## config.mk

```make
export PLATFORM = asap7
export DESIGN_NAME = serial_add_ctrl
export DESIGN_NICKNAME = d
export VERILOG_FILES = /design/src/rtl/serial_add_ctrl.sv
export SDC_FILE = /design/constraint.sdc
export NUM_CORES = 1
export LEC_CHECK = 0
export BUFFER_PORTS_ARGS = -buffer_cell BUFx2_ASAP7_75t_R
export CORE_AREA = 1 1 10.1 9.4
export CORNER = BC
export CTS_CLUSTER_SIZE = 28
export DETAILED_ROUTE_END_ITERATION = 6
export DIE_AREA = 0 0 11.1 10.4
export GPL_TIMING_DRIVEN = 0
export PLACE_DENSITY_LB_ADDON = 0.15
export SLEW_MARGIN = 40
export SYNTH_ARGS = -nofsm -noshare
export SYNTH_HDL_FRONTEND = slang
export SYNTH_SLANG_ARGS = --single-unit
```

## constraint.sdc

```tcl
# times in ps, capacitances in fF
create_clock -name clk -period 200 [get_ports clk]
set_input_delay 40 -clock clk [delete_from_list [all_inputs] [get_ports clk]]
set_output_delay 40 -clock clk [all_outputs]
set_load 2 [all_outputs]
```

## src/rtl/serial_add_ctrl.sv

```systemverilog
// ============================================================================
// Module   : serial_add_ctrl
// Brief    : Bit-serial adder (LSB first, one full adder, WIDTH+1 cycles per
//            operation). Define SERIAL_SUB_EN to add the sub port (a-b mode).
// Revision : 1.0  initial release
// ============================================================================
`default_nettype none

module serial_add_ctrl #(
  parameter int WIDTH = 8
) (
  input  logic             clk,
  input  logic             rst,
  input  logic             start,
  input  logic [WIDTH-1:0] a,
  input  logic [WIDTH-1:0] b,
  input  logic             cin,
`ifdef SERIAL_SUB_EN
  input  logic             sub,
`endif
  output logic             busy,
  output logic             done,
  output logic [WIDTH-1:0] sum,
  output logic             cout
);

  localparam int CW = $clog2(WIDTH + 1);
  localparam logic [CW-1:0] c_last = CW'(WIDTH - 1);

  typedef enum logic [1:0] {
    S_IDLE = 2'd0,
    S_RUN  = 2'd1,
    S_DONE = 2'd2
  } state_t;

  state_t           r_state;
  state_t           w_state_next;
  logic [WIDTH-1:0] r_a;
  logic [WIDTH-1:0] r_b;
  logic [WIDTH-1:0] r_res;
  logic [WIDTH-1:0] r_sum;
  logic             r_cout;
  logic             r_carry;
  logic [CW-1:0]    r_cnt;

  logic             w_accept;
  logic             w_last;
  logic             w_s;
  logic             w_co;
  logic [WIDTH-1:0] w_res_next;
  logic [WIDTH-1:0] w_b_load;
  logic             w_c_load;
  logic             w_unused_res;

  // Subtraction is a + ~b + 1, so only the loaded b value and carry change.
`ifdef SERIAL_SUB_EN
  assign w_b_load = sub ? ~b : b;
  assign w_c_load = sub ? 1'b1 : cin;
`else
  assign w_b_load = b;
  assign w_c_load = cin;
`endif

  assign w_accept = start && ((r_state == S_IDLE) || (r_state == S_DONE));
  assign w_last   = (r_cnt == c_last);

  assign w_s  = r_a[0] ^ r_b[0] ^ r_carry;
  assign w_co = (r_a[0] & r_b[0]) | (r_carry & (r_a[0] ^ r_b[0]));

  // The oldest bit falls off the bottom of the result register on each shift.
  generate
    if (WIDTH == 1) begin : g_res_w1
      assign w_res_next = w_s;
    end else begin : g_res_wn
      assign w_res_next = {w_s, r_res[WIDTH-1:1]};
    end
  endgenerate
  assign w_unused_res = r_res[0];

  always_ff @(posedge clk) begin
    if (rst) begin
      r_state <= S_IDLE;
    end else begin
      r_state <= w_state_next;
    end
  end

  always_comb begin
    w_state_next = r_state;
    busy         = 1'b0;
    done         = 1'b0;
    case (r_state)
      S_IDLE: begin
        if (start) w_state_next = S_RUN;
      end
      S_RUN: begin
        busy = 1'b1;
        if (w_last) w_state_next = S_DONE;
      end
      S_DONE: begin
        done         = 1'b1;
        w_state_next = start ? S_RUN : S_IDLE;
      end
      default: w_state_next = S_IDLE;
    endcase
  end

  always_ff @(posedge clk) begin
    if (rst) begin
      r_a     <= '0;
      r_b     <= '0;
      r_res   <= '0;
      r_sum   <= '0;
      r_cout  <= 1'b0;
      r_carry <= 1'b0;
      r_cnt   <= '0;
    end else if (w_accept) begin
      r_a     <= a;
      r_b     <= w_b_load;
      r_carry <= w_c_load;
      r_cnt   <= '0;
    end else if (r_state == S_RUN) begin
      r_res   <= w_res_next;
      r_carry <= w_co;
      r_a     <= r_a >> 1;
      r_b     <= r_b >> 1;
      r_cnt   <= r_cnt + CW'(1);
      // Publish together with the final bit so sum is valid while done is high.
      if (w_last) begin
        r_sum  <= w_res_next;
        r_cout <= w_co;
      end
    end
  end

  assign sum  = r_sum;
  assign cout = r_cout;

endmodule

`default_nettype wire

```

## asap7_excerpts/config.mk

```make
# Some lines of asap7/config.mk
# The design's config.mk overrides what is set with ?=.
export DONT_USE_CELLS          = *x1p*_ASAP7* *xp*_ASAP7*
export DONT_USE_CELLS          += SDF* ICG*
export IO_PLACER_H             ?= M4
export IO_PLACER_V             ?= M5
export MIN_ROUTING_LAYER       ?= M2
export MIN_CLK_ROUTING_LAYER   ?= M4
export MAX_ROUTING_LAYER       ?= M7
```

## asap7_excerpts/tech.lef

```lef
# Some lines of asap7/lef/asap7_tech_1x_201209.lef
LAYER M1
  TYPE ROUTING ;
  DIRECTION VERTICAL ;
  PITCH 0.036 ;
  WIDTH 0.018 ;
END M1
LAYER M2
  TYPE ROUTING ;
  DIRECTION HORIZONTAL ;
  WIDTH 0.018 ;
  PITCH 0.045 0.036 ;
END M2
LAYER M3
  TYPE ROUTING ;
  DIRECTION VERTICAL ;
  PITCH 0.036 ;
  WIDTH 0.018 ;
END M3
LAYER M4
  TYPE ROUTING ;
  DIRECTION HORIZONTAL ;
  PITCH 0.048 ;
  WIDTH 0.024 ;
END M4
LAYER M5
  TYPE ROUTING ;
  DIRECTION VERTICAL ;
  PITCH 0.048 ;
  WIDTH 0.024 ;
END M5
LAYER M6
  TYPE ROUTING ;
  DIRECTION HORIZONTAL ;
  PITCH 0.064 ;
  WIDTH 0.032 ;
END M6
LAYER M7
  TYPE ROUTING ;
  DIRECTION VERTICAL ;
  PITCH 0.064 ;
  WIDTH 0.032 ;
  TYPE ROUTING ;
  DIRECTION VERTICAL ;
END M7
# Some lines of asap7/lef/asap7sc7p5t_28_R_1x_220121a.lef
SITE asap7sc7p5t
  CLASS CORE ;
  SIZE 0.054 BY 0.270 ;
END asap7sc7p5t
```

## asap7_excerpts/setRC.tcl

```tcl
# Some lines of asap7/setRC.tcl
# kohm/um and fF/um, for estimates until the routed wires are extracted.
set_layer_rc -layer M2 -resistance 4.62311E-02 -capacitance 1.84542E-01
set_layer_rc -layer M3 -resistance 3.63251E-02 -capacitance 1.53955E-01
set_layer_rc -layer M4 -resistance 2.03083E-02 -capacitance 1.89434E-01
set_layer_rc -layer M5 -resistance 1.93005E-02 -capacitance 1.71593E-01
set_layer_rc -layer M6 -resistance 1.18619E-02 -capacitance 1.76146E-01
set_layer_rc -layer M7 -resistance 1.25311E-02 -capacitance 1.47030E-01
set_wire_rc -signal -resistance 3.23151E-02 -capacitance 1.73323E-01
set_wire_rc -clock -resistance 5.13971E-02 -capacitance 1.44549E-01
```

## asap7_excerpts/cells.lib

```liberty
/* Excerpt of the cell library that the flow read, with its values unchanged. It holds, for a
   selection of cell families, the type with the most instances after synthesis of run 1. It also
   covers part of the worst setup path after synthesis of run 1. Delay tables are given for some
   arcs of that path. Of an arc's conditions, only those that set its delay on the path are kept.
   Units and nominal conditions, the same in each file, are given once. Other cells, attributes and
   tables are omitted. */
/* asap7/lib/NLDM/asap7sc7p5t_INVBUF_RVT_FF_nldm_220122.lib.gz */
library (asap7sc7p5t_INVBUF_RVT_FF_nldm_211120) {
  delay_model : table_lookup;
  capacitive_load_unit (1,ff);
  leakage_power_unit : "1pW";
  time_unit : "1ps";
  voltage_unit : "1V";
  input_threshold_pct_fall : 50;
  input_threshold_pct_rise : 50;
  nom_temperature : 0;
  nom_voltage : 0.77;
  output_threshold_pct_fall : 50;
  output_threshold_pct_rise : 50;
  slew_lower_threshold_pct_fall : 10;
  slew_lower_threshold_pct_rise : 10;
  slew_upper_threshold_pct_fall : 90;
  slew_upper_threshold_pct_rise : 90;
  operating_conditions (PVT_0P77V_0C) {
    process : 1;
    temperature : 0;
    voltage : 0.77;
  }
  lu_table_template (delay_template_7x7_x1) {
    variable_1 : input_net_transition;
    variable_2 : total_output_net_capacitance;
  }
  cell (BUFx12f_ASAP7_75t_R) {
    area : 0.26244;
    pin (Y) {
      direction : output;
      function : "A";
      timing () {
        related_pin : "A";
        timing_sense : positive_unate;
        timing_type : combinational;
        cell_fall (delay_template_7x7_x1) {
          index_1 ("5, 10, 20, 40, 80, 160, 320");
          index_2 ("5.76, 11.52, 23.04, 46.08, 92.16, 184.32, 368.64");
          values ( \
            "12.252, 13.9989, 16.9135, 22.1278, 31.9075, 51.2091, 89.6831", \
            "13.8548, 15.603, 18.5397, 23.7199, 33.5404, 52.8436, 91.3182", \
            "16.8647, 18.6264, 21.5805, 26.7748, 36.5894, 55.8234, 94.3049", \
            "21.2243, 23.0763, 26.1282, 31.413, 41.3017, 60.529, 99.0054", \
            "27.3667, 29.3252, 32.5475, 37.9913, 47.9343, 67.343, 105.668", \
            "35.987, 38.1467, 41.6004, 47.2449, 57.2506, 76.5994, 115.15", \
            "48.4865, 50.9096, 54.6943, 60.816, 71.0482, 90.4158, 128.824" \
          );
        }
      }
    }
    pin (A) {
      direction : input;
      capacitance : 2.60175;
    }
  }
  cell (INVx1_ASAP7_75t_R) {
    area : 0.04374;
    leakage_power () {
      value : 32.6162;
    }
    pin (Y) {
      direction : output;
      function : "!A";
    }
    pin (A) {
      direction : input;
      capacitance : 0.683716;
    }
  }
}
/* asap7/lib/NLDM/asap7sc7p5t_OA_RVT_FF_nldm_211120.lib.gz */
library (asap7sc7p5t_OA_RVT_FF_nldm_211120) {
  lu_table_template (delay_template_7x7_x1) {
    variable_1 : input_net_transition;
    variable_2 : total_output_net_capacitance;
  }
  cell (OA211x2_ASAP7_75t_R) {
    area : 0.11664;
    pin (Y) {
      direction : output;
      function : "(A1 * B * C) + (A2 * B * C)";
      timing () {
        related_pin : "B";
        timing_sense : positive_unate;
        timing_type : combinational;
        when : "(A1 * !A2 * C)";
        cell_rise (delay_template_7x7_x1) {
          index_1 ("5, 10, 20, 40, 80, 160, 320");
          index_2 ("1.44, 2.88, 5.76, 11.52, 23.04, 46.08, 92.16");
          values ( \
            "19.9853, 22.859, 27.6357, 35.9594, 51.4934, 81.8854, 142.439", \
            "21.0047, 23.8775, 28.6563, 36.9866, 52.5196, 82.9174, 143.468", \
            "23.1398, 26.0131, 30.7879, 39.1017, 54.6335, 85.0333, 145.587", \
            "26.4805, 29.3783, 34.2161, 42.6223, 58.17, 88.5883, 149.136", \
            "31.1731, 34.1676, 39.0616, 47.5133, 63.1819, 93.7542, 154.264", \
            "36.3598, 39.571, 44.6272, 53.0895, 68.7343, 99.3143, 159.993", \
            "40.5788, 44.1709, 49.7275, 58.5501, 74.2858, 104.497, 165.414" \
          );
        }
      }
    }
    pin (A1) {
      direction : input;
      capacitance : 0.541166;
    }
    pin (A2) {
      direction : input;
      capacitance : 0.570419;
    }
    pin (B) {
      direction : input;
      capacitance : 0.437017;
    }
    pin (C) {
      direction : input;
      capacitance : 0.447261;
    }
  }
}
/* asap7/lib/NLDM/asap7sc7p5t_SIMPLE_RVT_FF_nldm_211120.lib.gz */
library (asap7sc7p5t_SIMPLE_RVT_FF_nldm_250407) {
  lu_table_template (delay_template_7x7) {
    variable_1 : input_net_transition;
    variable_2 : total_output_net_capacitance;
  }
  cell (NAND2x1_ASAP7_75t_R) {
    area : 0.08748;
    cell_leakage_power : 73.0228;
    leakage_power () {
      value : 73.0228;
    }
    pin (Y) {
      direction : output;
      function : "(!A) + (!B)";
    }
    pin (A) {
      direction : input;
      capacitance : 1.07898;
    }
    pin (B) {
      direction : input;
      capacitance : 1.08055;
    }
  }
  cell (OR5x1_ASAP7_75t_R) {
    area : 0.11664;
    pin (Y) {
      direction : output;
      function : "(A) + (B) + (C) + (D) + (E)";
      timing () {
        related_pin : "E";
        timing_sense : positive_unate;
        timing_type : combinational;
        cell_fall (delay_template_7x7) {
          index_1 ("5, 10, 20, 40, 80, 160, 320");
          index_2 ("0.72, 1.44, 2.88, 5.76, 11.52, 23.04, 46.08");
          values ( \
            "31.5083, 34.6834, 39.835, 48.3359, 63.0679, 90.3514, 143.77", \
            "32.3439, 35.5111, 40.6736, 49.1681, 63.9006, 91.1815, 144.6", \
            "33.7983, 36.968, 42.1233, 50.6051, 65.3382, 92.6386, 146.06", \
            "36.176, 39.3605, 44.5211, 53.0345, 67.7755, 95.0875, 148.482", \
            "39.1863, 42.4702, 47.7857, 56.4203, 71.3412, 98.781, 152.188", \
            "43.464, 46.8916, 52.3713, 61.2829, 76.4368, 104.05, 157.606", \
            "50.9656, 54.6716, 60.5459, 69.905, 85.5438, 113.487, 167.243" \
          );
        }
      }
    }
    pin (A) {
      direction : input;
      capacitance : 0.56734;
    }
    pin (B) {
      direction : input;
      capacitance : 0.522478;
    }
    pin (C) {
      direction : input;
      capacitance : 0.520474;
    }
    pin (D) {
      direction : input;
      capacitance : 0.52088;
    }
    pin (E) {
      direction : input;
      capacitance : 0.561649;
    }
  }
}
/* asap7/lib/NLDM/asap7sc7p5t_SEQ_RVT_FF_nldm_220123.lib */
library (asap7sc7p5t_SEQ_RVT_FF_nldm_220123) {
  cell (DFFHQNx1_ASAP7_75t_R) {
    area : 0.2916;
    leakage_power () {
      value : 150.698;
    }
    pin (QN) {
      direction : output;
      function : "IQN";
    }
    pin (CLK) {
      direction : input;
      capacitance : 0.52201;
    }
    pin (D) {
      direction : input;
      capacitance : 0.62135;
    }
    ff (IQN,IQNN) {
      clocked_on : "CLK";
      next_state : "!D";
    }
  }
}
```

== After elaboration in Yosys (flattened, before gate mapping) ==
Index checks and enable logic that the tools add are counted.

* Flip-flop bits (word level): 40
* Word-level logic and storage cells: 40

* $add $sub $neg: 1
* Equality and inequality tests: 5
* Muxes and demuxes: 12
* Bitwise logic cells: 6
* Reduce and logical (&&, ||, !) cells: 8

{| class="wikitable"
|+ Operators by type and width
! operator !! number
|-
| $mux 8 || 4
|-
| $pmux 2 s3 || 1
|-
| $mux 1 || 5
|-
| $add 4x1->4 const B || 1
|-
| $eq 4x3->1 const B || 1
|-
| $mux 2 || 2
|-
| $ne 2x2->1 const B || 2
|-
| $reduce_and 2->1 || 2
|-
| $reduce_and 3->1 || 1
|-
| $and 1x1->1 || 2
|-
| $eq 2x1->1 const B || 1
|-
| $eq 2x2->1 const B || 1
|-
| $logic_not 2->1 || 1
|-
| $reduce_bool 2->1 || 1
|-
| $reduce_or 2->1 || 1
|-
| $xor 1x1->1 || 2
|-
| $logic_and 1x1->1 || 1
|-
| $logic_or 1x1->1 || 1
|-
| $not 1->1 || 1
|-
| $or 1x1->1 || 1
|}

== Depth between registers and ports, before layout ==
Gate-level depths: netlist of run 1.

* Depth in word-level cells: 5
* Gate-level depth with buffers: 6

== Least setup slack after synthesis of run 1 ==
Ideal clock, no wire load.

* Path kind: register to register
* Start: register r_cnt[0]
* End: register r_sum[7], in the netlist sum[7]
* Arrival time: 157.9 ps
* Setup slack: 26.9 ps
* Cell stages (with the launch flop): 7
* Buffers on the path: 2
* Period minus slack after synthesis: 173.1 ps
* Path through: DFFHQNx1 -> OR2x2 -> OR5x1 -> BUFx6f -> BUFx12f -> NAND2x1 -> OA211x2

* Word-level cells in the longest chain between the ends: 2

{| class="wikitable"
|+ RTL lines
! what !! line !! RTL
|-
| start, declared || 44 || <nowiki>logic [CW-1:0] r_cnt;</nowiki>
|-
| start signal, assigned || 127 || <nowiki>r_cnt <= r_cnt + CW'(1);</nowiki>
|-
| $eq 4x3->1 || 65 || <nowiki>assign w_last = (r_cnt == c_last);</nowiki>
|-
| $reduce_and 3->1 (no line) || -- ||
|-
| end signal, assigned || 130 || <nowiki>r_sum <= w_res_next;</nowiki>
|-
| end, declared || 41 || <nowiki>logic [WIDTH-1:0] r_sum;</nowiki>
|}

Every way passes these cells.
A chain may end at the register's enable or synchronous reset.

== Final worst setup path of run 1 ==
* Start: register r_state[1]
* End: output busy

* Word-level cells in the longest chain between the ends: 2

{| class="wikitable"
|+ RTL lines
! what !! line !! RTL
|-
| start, declared || 36 || <nowiki>state_t r_state;</nowiki>
|-
| start signal, assigned || 84 || <nowiki>r_state <= w_state_next;</nowiki>
|-
| $eq 2x1->1 || 92 || <nowiki>case (r_state)</nowiki>
|-
| $mux 1 || 92 ||
|-
| end, declared || 21 || <nowiki>output logic busy,</nowiki>
|}

Every way passes these cells.

== Cells and area after synthesis of run 1, for the excerpt's cell types ==
{| class="wikitable"
|+ Cells by type
! cell type !! number !! total area (µm²)
|-
| DFFHQNx1 || 39 || 11.372
|-
| INVx1 || 28 || 1.225
|-
| NAND2x1 || 27 || 2.362
|-
| OA211x2 || 17 || 1.983
|-
| BUFx12f || 1 || 0.262
|-
| OR5x1 || 1 || 0.117
|-
| other types (21) || 81 || 8.106
|-
| all cells || 194 || 25.428
|}

== Worst setup path after synthesis of run 1, arc by arc ==
Ideal clock, no wire load.

* Path kind: register to register
* Clock arrival at the launching flip-flop: 0.0 ps

{| class="wikitable"
|+ Arcs
! cell type !! arc !! edge in and out !! slew at the input (ps) !! load capacitance (fF) !! arc delay (ps)
|-
| DFFHQNx1 || CLK to QN || rise to fall || 0.0 || 2.88 || 40.0
|-
| OR2x2 || B to Y || fall to fall || 24.7 || 1.85 || 22.5
|-
| OR5x1 || E to Y || fall to fall || 9.4 || 1.33 || 34.9
|-
| BUFx6f || A to Y || fall to fall || 15.1 || 12.34 || 19.6
|-
| BUFx12f || A to Y || fall to fall || 14.0 || 6.21 || 15.2
|-
| NAND2x1 || B to Y || fall to rise || 6.9 || 0.44 || 6.0
|-
| OA211x2 || B to Y || rise to rise || 11.0 || 0.62 || 19.6
|}

* Arrival time: 157.9 ps
* Required time: 184.8 ps
* Setup slack: 26.9 ps

==> results of run 1 <==
## report_power, final
| part | leakage (uW) | internal [uW] | switching (uW) |
|---|---|---|---|
| sequential | 0.00639 | 316 | 10.8 |
| clock | 0.000582 | 82.4 | 99.5 |
| combinational | 0.0128 | 53.8 | 53.9 |
| total | 0.0198 | 453 | 164 |
## flip-flops by register name, summed over array words and instances, names as in the netlist
name and flops:
r_state 2, r_b 8, r_carry 1, r_res 7, r_cnt 4, cout 1, r_a 8, sum 8
## cells in the final DEF, fill, tap and decap left out, types with 2 or more instances in the layout
cell      Yosys  final
DFFHQNx1     39     38
AND2x2       14     14
AOI21x1       6      6
AND3x1        3      3
AOI22x1       2      2
BUFx6f        1      2
OAI21x1       2      2
XNOR2x2       2      2
BUFx2         6     40
NAND2x1      27     27
INVx1        28     28
OR3x2         2      2
AO221x1       2      2
NOR2x1        4      4
AO21x1       12     12
BUFx3         4     11
OR3x1         5      5
AO32x1        9      9
OR2x2         2      2
OA211x2      17     17
## worst max path at each step
stage               slack, ps     end  cells past startpoint
floorplan                  27  sum[7]                      6
detailed placement       -0.3    busy                      5
finish                     13    busy                      4
global placement          0.1    busy                      5
global route                6    busy                      4
CTS                       0.6    busy                      4
## stage by stage
stage / std cells / utilization [%]
global placement: 283 / 39.9
global route: 299 / 42.1
detailed placement: 283 / 39.9
finish: 299 / 42.1
CTS: 292 / 41.2
floorplan: 194 / -
## layer usage
metal	vias up	track usage, %
M2	879	12.8
M3	67	9.23
M5	0	1.95
M6	0	0
M7	-	0
M4	23	2.16
M1	730	-
## layout make-up
cell class / instances / share of cell area, %
timing repair buffer: 38 / 9.39
buffer: 11 / 3.77
multi-input combinational: 113 / 37.2
inverter: 30 / 4.58
tap: 60 / 5.66
clock inverter: 1 / 0.236
clock buffer: 7 / 2.31
sequential: 39 / 36.8
## worst reg2reg max path: cells and delay by family, from the launching register on
family | cells | stage delay [ps]
AOI/OAI and AO/OA | 1 | 20
and+or+nand+nor | 3 | 66
DFF | 1 | 48
buffers and inverters | 2 | 38
## logic make-up (layout without fill, tap and decap cells)
family,count (synthesis),after routing,synth area share (%)
compound gates,51,51,22.4
xor+xnor,2,2,1.26
fa+ha+maj,1,1,0.803
buf+inv,42,87,10.0
flops,39,39,44.7
simple gates,59,59,20.8
## timing repair
item	in CTS	in global routing
pin swaps	1	0
hold buffers	0	0
setup buffers	2	7
resized for setup	4	2
setup endpoints to repair	1	1
==> qor.yml, run 1 <==
worst_setup_path:
  crit_start: "r_state[1]"
  critPathMaxStageDelay_ps: 44
  worstPathArrival_ps: 147
  end_kind: "primary output"
  critPathMaxFanout: 10
  startpoint_type: "register"
  reg2regPathDepth: 6
  ff2ff_setup_slack_ps: 21
  path_delay_family: "buffers and inverters"
  cpMaxStageDelayCell: "DFFHQNx1"
  r2r-start: "r_cnt[0]"
  rr_endpoint: "sum[7]"
  path_cells: "BUFx6f -> NAND2x2 -> INVx5 -> BUFx2"
  critical_path_required_ps: 160
  critPathKind: "register to primary output"
  crit_buf_inv: 3
synthesis:
  syn_nets: 215
  ys_seq_elements: 39
  yosysTopAreaCellShare_pct: 44.7
  synth_common_cells: "39 x DFFHQNx1, 28 x INVx1, 27 x NAND2x1"
  yosysMostFrequentCell: "DFFHQNx1"
  syn_area_per_cell_um2: 0.131
  synth-main-ff-cell: "DFFHQNx1"
  synthCells: 194
  synthArstFlopShare_pct: 0
  synth_top_area_cell: "DFFHQNx1"
  yosysWarningCount: 1
  synthTopCellsByArea: "DFFHQNx1 45%, NAND2x1 9.3%, OA211x2 7.8%"
  synth_area_um2: 25.4
  ys_types: 27
  seq_area_frac_synth_pct: 44.7
final_layout:
  nets: 259
  multi_input_area_um2: 11.5
  layout.area.seq_um2: 11.4
  antenna_cells: 0
  area_growth_pct: 21.6
  fin_area_um2: 30.9
  fillers: 392
  drive_gt1_share_pct: 41.4
die:
  die_x_um: 11.1
  fp.dieH_um: 10.4
  num_rows: 30
  start_util_pct: 34.6
  core_region_area_um2: 73.5
  die-area_um2: 115
  ios: 31
drt:
  ant_nets: 0
  num_vias: 1699
  routedWlPerCell_um: 1.58
  vias_per_cell: 5.68
  wl_m2_um: 219
  route.detailed.drc: 0
  first_pass_iters: 4
  m4_length_um: 29
  top_layer: "M5"
  wl_m3_um: 204
  first_iter_violations: 33
  routed_wl_um: 471
status:
  status: "finished clean"
power_and_ir_drop:
  power_density_nw_per_um2: 20000
  power_uw: 617
  p_leak_uw: 0.0198
  ir_drop_mv: 4.02
worst_hold_path:
  min_from: "rst"
  min_to: "r_a[6]"
  worstHoldPathCells: 2
  hp-class: "input pin to register"
timing:
  setup_violations: 0
  rsz0062_at_grt: "false"
  skew_ps: 3.85
  hold_viol: 0
  tns_ps: 0
  whs_ps: 13.5
  final_max_slew_viol_count: 0
  layout_worst_path_cycle_share_pct: 93.6
  fin_crit_ps: 187
  slew_headroom_pct: 84.8
  layout_setup_ws_ps: 12.8
  tightestPinTransition_ps: 48.5
  max_freq_mhz: 5340
clock_tree:
  cts_max_path_buffers: 2
  cts_tree: "built"
  clock_latency_ps: 39
  numClockSinks: 39
  cts_root_buf: "BUFx2"
  clk_pin_slew_worst_paths_ps: 28
  htreeDepth: 2
  numCtsBuffers: 5
placement:
  place_congestion: 0.512
  dp.final_hpwl_um: 340
  preCtsSetupSlack_ps: -0.342
  dpl-instance-area_um2: 29.3
  io_buffers: 29
grt:
  grt_overflow: 0
  grt_max_degree: 14
  grt_pass1_vias: 1657
  grt_pass1_wl_um: 771
  grt_usage_pct: 5.30
flow_run:
  max_cap_violations: 0
(Power assumes the default switching activity.)
==> inputs of run 2 (changes only) <==
CELL_PAD_IN_SITES_DETAIL_PLACEMENT = 1   (was not set)
CELL_PAD_IN_SITES_GLOBAL_PLACEMENT = 2   (was not set)
==> run 2 against run 1 <==
  * Hold slack worse by 0.67 ps
  * Critical path type unchanged
  * Final cell count is 2.3% lower
  * Die area unchanged
  * Sequential power about the same
  * Sequential share of layout area grew 0.98 points
  * Largest power group unchanged
  * Worst setup slack worse by 5.8 ps
  * Largest cell class unchanged
  * Clock-buffer cell count is 1 lower
  * Combinational power decreased by 6%
  * Core utilization fell by 1.1 points
==> qor.yml, run 2 (synthesized netlist as in run 1, its figures left out) <==
placement:
  place_congestion: 0.518  # was 0.512
  dpl-instance-area_um2: 29.3  # unchanged
  dp.final_hpwl_um: 380  # was 340 um
  io_buffers: 29  # unchanged
drt:
  m4_length_um: 27  # was 29 um
  wl_m3_um: 233  # was 204 um
  num_vias: 1764  # was 1699
  wl_m2_um: 230  # was 219 um
  first_pass_iters: 2  # was 4
  first_iter_violations: 16  # was 33
  routedWlPerCell_um: 1.75  # was 1.58 um
  routed_wl_um: 512  # was 471 um
  route.detailed.drc: 0  # unchanged
  ant_nets: 0  # unchanged
  vias_per_cell: 6.04  # was 5.68
flow_run:
  max_cap_violations: 0  # unchanged
grt:
  busiest_layer: "M2"  # unchanged
  grt_max_degree: 14  # unchanged
  grt_use_m3_pct: 10.8  # was 9.23%
  grt_overflow: 0  # unchanged
  grt_pass1_vias: 1806  # was 1657
  grtUsagem4_pct: 2.30  # was 2.16%
  grt_pass1_wl_um: 835  # was 771 um
  grt_usage_pct: 5.67  # was 5.30%
  grt_util_m2_pct: 12.5  # was 12.8%
final_layout:
  area_growth_pct: 18.4  # was 21.6%
  layout_common_cells: "41 x BUFx2, 38 x DFFHQNx1, 28 x INVx1"  # was 40 x BUFx2, 38 x DFFHQNx1, 28 x INVx1
  drive_gt1_share_pct: 39.7  # was 41.4%
  fin_area_um2: 30.1  # was 30.9 um^2
  antenna_cells: 0  # unchanged
  layout_commonest_cell: "BUFx2"  # unchanged
  nets: 253  # was 259
power_and_ir_drop:
  p_leak_uw: 0.0192  # was 0.0198 uW
  power_frac_clock_pct: 24.4  # was 29.5%
  power_density_nw_per_um2: 18800  # was 20000 nW/um^2
  netSwitchingFraction_pct: 28.1  # was 26.6%
  combinationalPowerShare_pct: 17.9  # was 17.5%
  p_int_uw: 408  # was 453 uW
  switching_power_uw: 160  # was 164 uW
  power_uw: 567  # was 617 uW
  ir_drop_mv: 3.61  # was 4.02 mV
  pwr-share-seq_pct: 57.7  # was 53.0%
die:
  num_rows: 30  # unchanged
  core_region_area_um2: 73.5  # unchanged
  die_x_um: 11.1  # unchanged
  start_util_pct: 34.6  # unchanged
  die-area_um2: 115  # unchanged
  fp.dieH_um: 10.4  # unchanged
  ios: 31  # unchanged
worst_setup_path:
  cpMaxStageDelayCell: "DFFHQNx2"  # was DFFHQNx1
  critPathKind: "register to primary output"  # unchanged
  critPathMaxFanout: 13  # was 10
  rr_endpoint: "sum[7]"  # unchanged
  crit_buf_inv: 3  # unchanged
  critPathMaxStageDelay_ps: 51  # was 44 ps
  critical_path_required_ps: 160  # about the same
  startpoint_type: "register"  # unchanged
  path_delay_family: "flip-flops"  # was buffers and inverters
  end_kind: "primary output"  # unchanged
  path_cells: "INVx4 -> NAND2x2 -> INVx5 -> BUFx2"  # was BUFx6f -> NAND2x2 -> INVx5 -> BUFx2
  ff2ff_setup_slack_ps: 18  # was 21 ps
  r2r-start: "r_cnt[0]"  # unchanged
  worstPathArrival_ps: 153  # was 147 ps
  reg2regPathDepth: 6  # unchanged
timing:
  final_max_slew_viol_count: 0  # unchanged
  rsz0062_at_grt: "false"  # unchanged
  slew_headroom_pct: 84.1  # was 84.8%
  layout_worst_path_cycle_share_pct: 96.5  # was 93.6%
  setup_violations: 0  # unchanged
  max_freq_mhz: 5180  # was 5340 MHz
  tightestPinTransition_ps: 51.0  # was 48.5 ps
  skew_ps: 3.84  # was 3.85 ps
  hold_viol: 0  # unchanged
  fin_crit_ps: 193  # was 187 ps
status:
  status: "finished clean"  # unchanged
clock_tree:
  htreeDepth: 2  # unchanged
  clock_latency_ps: 39  # about the same
  cts_root_buf: "BUFx2"  # unchanged
  numCtsBuffers: 5  # unchanged
  cts_tree: "built"  # unchanged
  cts_max_path_buffers: 2  # unchanged
  numClockSinks: 39  # unchanged
  clk_pin_slew_worst_paths_ps: 27  # was 28 ps
worst_hold_path:
  worstHoldPathCells: 2  # unchanged
  hp-class: "input pin to register"  # unchanged
  min_to: "r_a[7]"  # was r_a[6]
  min_from: "rst"  # unchanged
## run 2: cell count changes in the layout (fill, tap and decap cells not counted)
cell    before  now
BUFx12       1    0
BUFx2       40   41
BUFx3       11    5
BUFx4f       1    0
## run 2: area by class of cell
type	count	area, um^2
Fill cell	493	43.4
Multi-Input combinational cell	113	11.5
Sequential cell	39	11.4
Timing Repair Buffer	32	2.38
Tap cell	60	1.75
Inverter	30	1.41
Buffer	11	1.17
Clock buffer	6	0.437
Clock inverter	1	0.0729
## run 2: what timing repair did
action / in CTS / in global routing
resized for setup: 3 / 4
hold buffers: 0 / 0
setup buffers: 2 / 1
setup endpoints to repair: 1 / 1
pin swaps: 1 / 0
## run 2: layer usage
metal | vias up | share of wire, %
M1 | 717 | -
M2 | 962 | 45
M3 | 62 | 46
M4 | 23 | 5.3
M5 | 0 | 4.1
M6 | 0 | 0
M7 | - | 0
## run 2: per-stage QoR
stage / TNS [ps] / hold slack [ps] / setup WS (ps) / utilization, % / std cells
3_5_place_dp: -1.79 / 37.6 / -1.79 / 39.9 / 283
5_1_grt: 0 / 11.7 / 1.49 / 41.0 / 292
3_3_place_gp: -0.475 / 35.4 / -0.475 / 39.9 / 283
4_1_cts: 0 / 10.8 / 2.03 / 40.7 / 291
2_1_floorplan: 0 / 34.5 / 26.9 / - / 194
6_report: 0 / 12.8 / 7.02 / 41.0 / 292
## run 2: power by group through the flow
stage	clock (uW)	sequential, uW	combinational [uW]
floorplan	0	338	80.8
global placement	0	339	98.4
detailed placement	0	339	99.7
CTS	143	327	102
global route	149	329	106
finish	139	327	101
## run 2: worst max path at each step
stage,slack (ps),depth (start not counted),from,end
after floorplan,27,6,r_cnt[0],sum[7]
after global placement,-0.5,5,r_state[0],busy
after detailed placement,-2,5,r_state[0],busy
after CTS,2,4,r_state[1],busy
after global routing,1,4,r_state[0],busy
final,7,4,r_state[0],busy
## run 2: worst reg2reg max path, stage delays in order (launching register included)
cell      delay [ps]
DFFHQNx1          48
OR2x2             24
OR5x1             36
BUFx6f            20
BUFx12f           18
NAND2x1           10
OA211x2           20
==> inputs of run 3 (changes only) <==
CORE_AREA = 2.5 2.5 11.6 10.9   (was 1 1 10.1 9.4)
DIE_AREA = 0 0 14.1 13.4   (was 0 0 11.1 10.4)
==> run 3 against run 2 <==
  * Flip-flop and latch count unchanged
  * Core utilization is 0.37 points higher
  * Maximum frequency up 4.3%
  * Worst setup slack gained 8.0 ps
  * Clock power decreased by 7%
  * Sequential power is essentially flat
  * Non-clock buffer count up 2
  * Die area rose by 64%
==> qor.yml, run 3 (synthesized netlist as in run 1, its figures left out) <==
drt:
  vias_per_cell: 5.97  # was 6.04
  ant_nets: 0  # unchanged
  top_layer: "M5"  # unchanged
  first_iter_violations: 78  # was 16
  wl_m3_um: 259  # was 233 um
  num_vias: 1749  # was 1764
  first_pass_iters: 3  # was 2
  m4_length_um: 63  # was 27 um
  routedWlPerCell_um: 2.00  # was 1.75 um
  wl_m2_um: 235  # was 230 um
  routed_wl_um: 587  # was 512 um
  route.detailed.drc: 0  # unchanged
worst_setup_path:
  rr_endpoint: "sum[7]"  # unchanged
  reg2regPathDepth: 6  # unchanged
  startpoint_type: "register"  # unchanged
  critPathKind: "register to primary output"  # unchanged
  critical_path_required_ps: 160  # about the same
  r2r-start: "r_cnt[0]"  # unchanged
  end_kind: "primary output"  # unchanged
  worstPathArrival_ps: 145  # was 153 ps
  critPathMaxFanout: 10  # was 13
  ff2ff_setup_slack_ps: 20  # was 18 ps
timing:
  tns_ps: 0  # unchanged
  tightestPinTransition_ps: 48.4  # was 51.0 ps
  skew_ps: 2.78  # was 3.84 ps
  slew_headroom_pct: 84.9  # was 84.1%
  layout_worst_path_cycle_share_pct: 92.5  # was 96.5%
  final_max_slew_viol_count: 0  # unchanged
  whs_ps: 13.9  # was 12.8 ps
  rsz0062_at_grt: "false"  # unchanged
  max_freq_mhz: 5410  # was 5180 MHz
  layout_setup_ws_ps: 15.1  # was 7.02 ps
  hold_viol: 0  # unchanged
  fin_crit_ps: 185  # was 193 ps
  setup_violations: 0  # unchanged
power_and_ir_drop:
  power_uw: 562  # was 567 uW
  p_leak_uw: 0.0192  # about the same
  power_density_nw_per_um2: 18600  # was 18800 nW/um^2
  ir_drop_mv: 3.61  # about the same
clock_tree:
  clock_latency_ps: 38  # was 39 ps
  cts_max_path_buffers: 2  # unchanged
  cts_tree: "built"  # unchanged
  numCtsBuffers: 5  # unchanged
  htreeDepth: 2  # unchanged
  cts_root_buf: "BUFx2"  # unchanged
  cts_hold_buf: 0  # unchanged
  clk_pin_slew_worst_paths_ps: 24  # was 27 ps
  numClockSinks: 39  # unchanged
placement:
  place_congestion: 0.529  # was 0.518
  io_buffers: 29  # unchanged
  dp.final_hpwl_um: 442  # was 380 um
  preCtsSetupSlack_ps: -2.08  # was -1.79 ps
grt:
  grt_max_degree: 14  # unchanged
  grt_pass1_vias: 1833  # was 1806
  grt_overflow: 0  # unchanged
  grt_usage_pct: 3.91  # was 5.67%
  grt_pass1_wl_um: 920  # was 835 um
final_layout:
  antenna_cells: 0  # unchanged
  nets: 255  # was 253
  layout_common_cells: "41 x BUFx2, 38 x DFFHQNx1, 28 x INVx1"  # unchanged
  drive_gt1_share_pct: 39.9  # was 39.7%
  layout_commonest_cell: "BUFx2"  # unchanged
  area_growth_pct: 18.7  # was 18.4%
worst_hold_path:
  min_to: "r_a[6]"  # was r_a[7]
  worstHoldPathCells: 2  # unchanged
  hp-class: "input pin to register"  # unchanged
  min_from: "rst"  # unchanged
flow_run:
  max_cap_violations: 0  # unchanged
die:
  fp.dieH_um: 13.4  # was 10.4 um
  die_x_um: 14.1  # was 11.1 um
  start_util_pct: 34.8  # was 34.6%
  ios: 31  # unchanged
  die-area_um2: 189  # was 115 um^2
  num_rows: 30  # unchanged
  core_region_area_um2: 73.0  # was 73.5 um^2
status:
  status: "finished clean"  # unchanged
## run 3: metrics by stage
step | area [um^2] | utilization [%] | cells
global route | 30.2 | 41.3 | 293
detailed placement | 29.3 | 40.1 | 283
finish | 30.2 | 41.3 | 293
floorplan | 25.4 | - | 194
CTS | 29.9 | 41.0 | 290
global placement | 29.3 | 40.1 | 283
## run 3: critical path, cell delays in order, from the launching register on
cell      delay [ps]
DFFHQNx1          44
BUFx6f            19
NAND2x2           16
INVx5              8
BUFx2             16
## run 3: layout make-up
type | instances | area, um^2
plain buffers | 11 | 1.17
clock buffers | 6 | 0.437
fillers | 481 | 42.9
well taps | 60 | 1.75
repair buffers | 34 | 2.55
inverters | 30 | 1.40
flip-flops and latches | 39 | 11.4
multi-input cells | 113 | 11.5
## run 3: worst max path at each step
stage	from	to	slack (ps)	depth (start not counted)
floorplan	r_cnt[0]	sum[7]	27	6
global placement	r_state[0]	busy	-0.6	5
detailed placement	r_state[0]	busy	-2	5
CTS	r_state[0]	busy	3	4
global route	r_state[1]	busy	7	4
finish	r_state[1]	busy	15	4
## run 3: repair_timing
item | CTS | global route
setup buffers | 2 | 3
resized for setup | 4 | 1
endpoints found under the setup margin | 1 | 1
pin swaps | 1 | 0
## run 3: power breakdown
part / total [uW] / internal (uW) / switching (uW)
clock network: 129 / 40.3 / 88.9
logic: 105 / 50.7 / 54.6
registers: 327 / 316 / 10.9
## run 3: per-layer routing
| metal | vias up | track usage (%) |
|---|---|---|
| M7 | - | 0 |
| M6 | 0 | 0 |
| M5 | 0 | 1.20 |
| M4 | 27 | 2.85 |
| M3 | 82 | 7.14 |
| M2 | 920 | 7.97 |
| M1 | 720 | - |
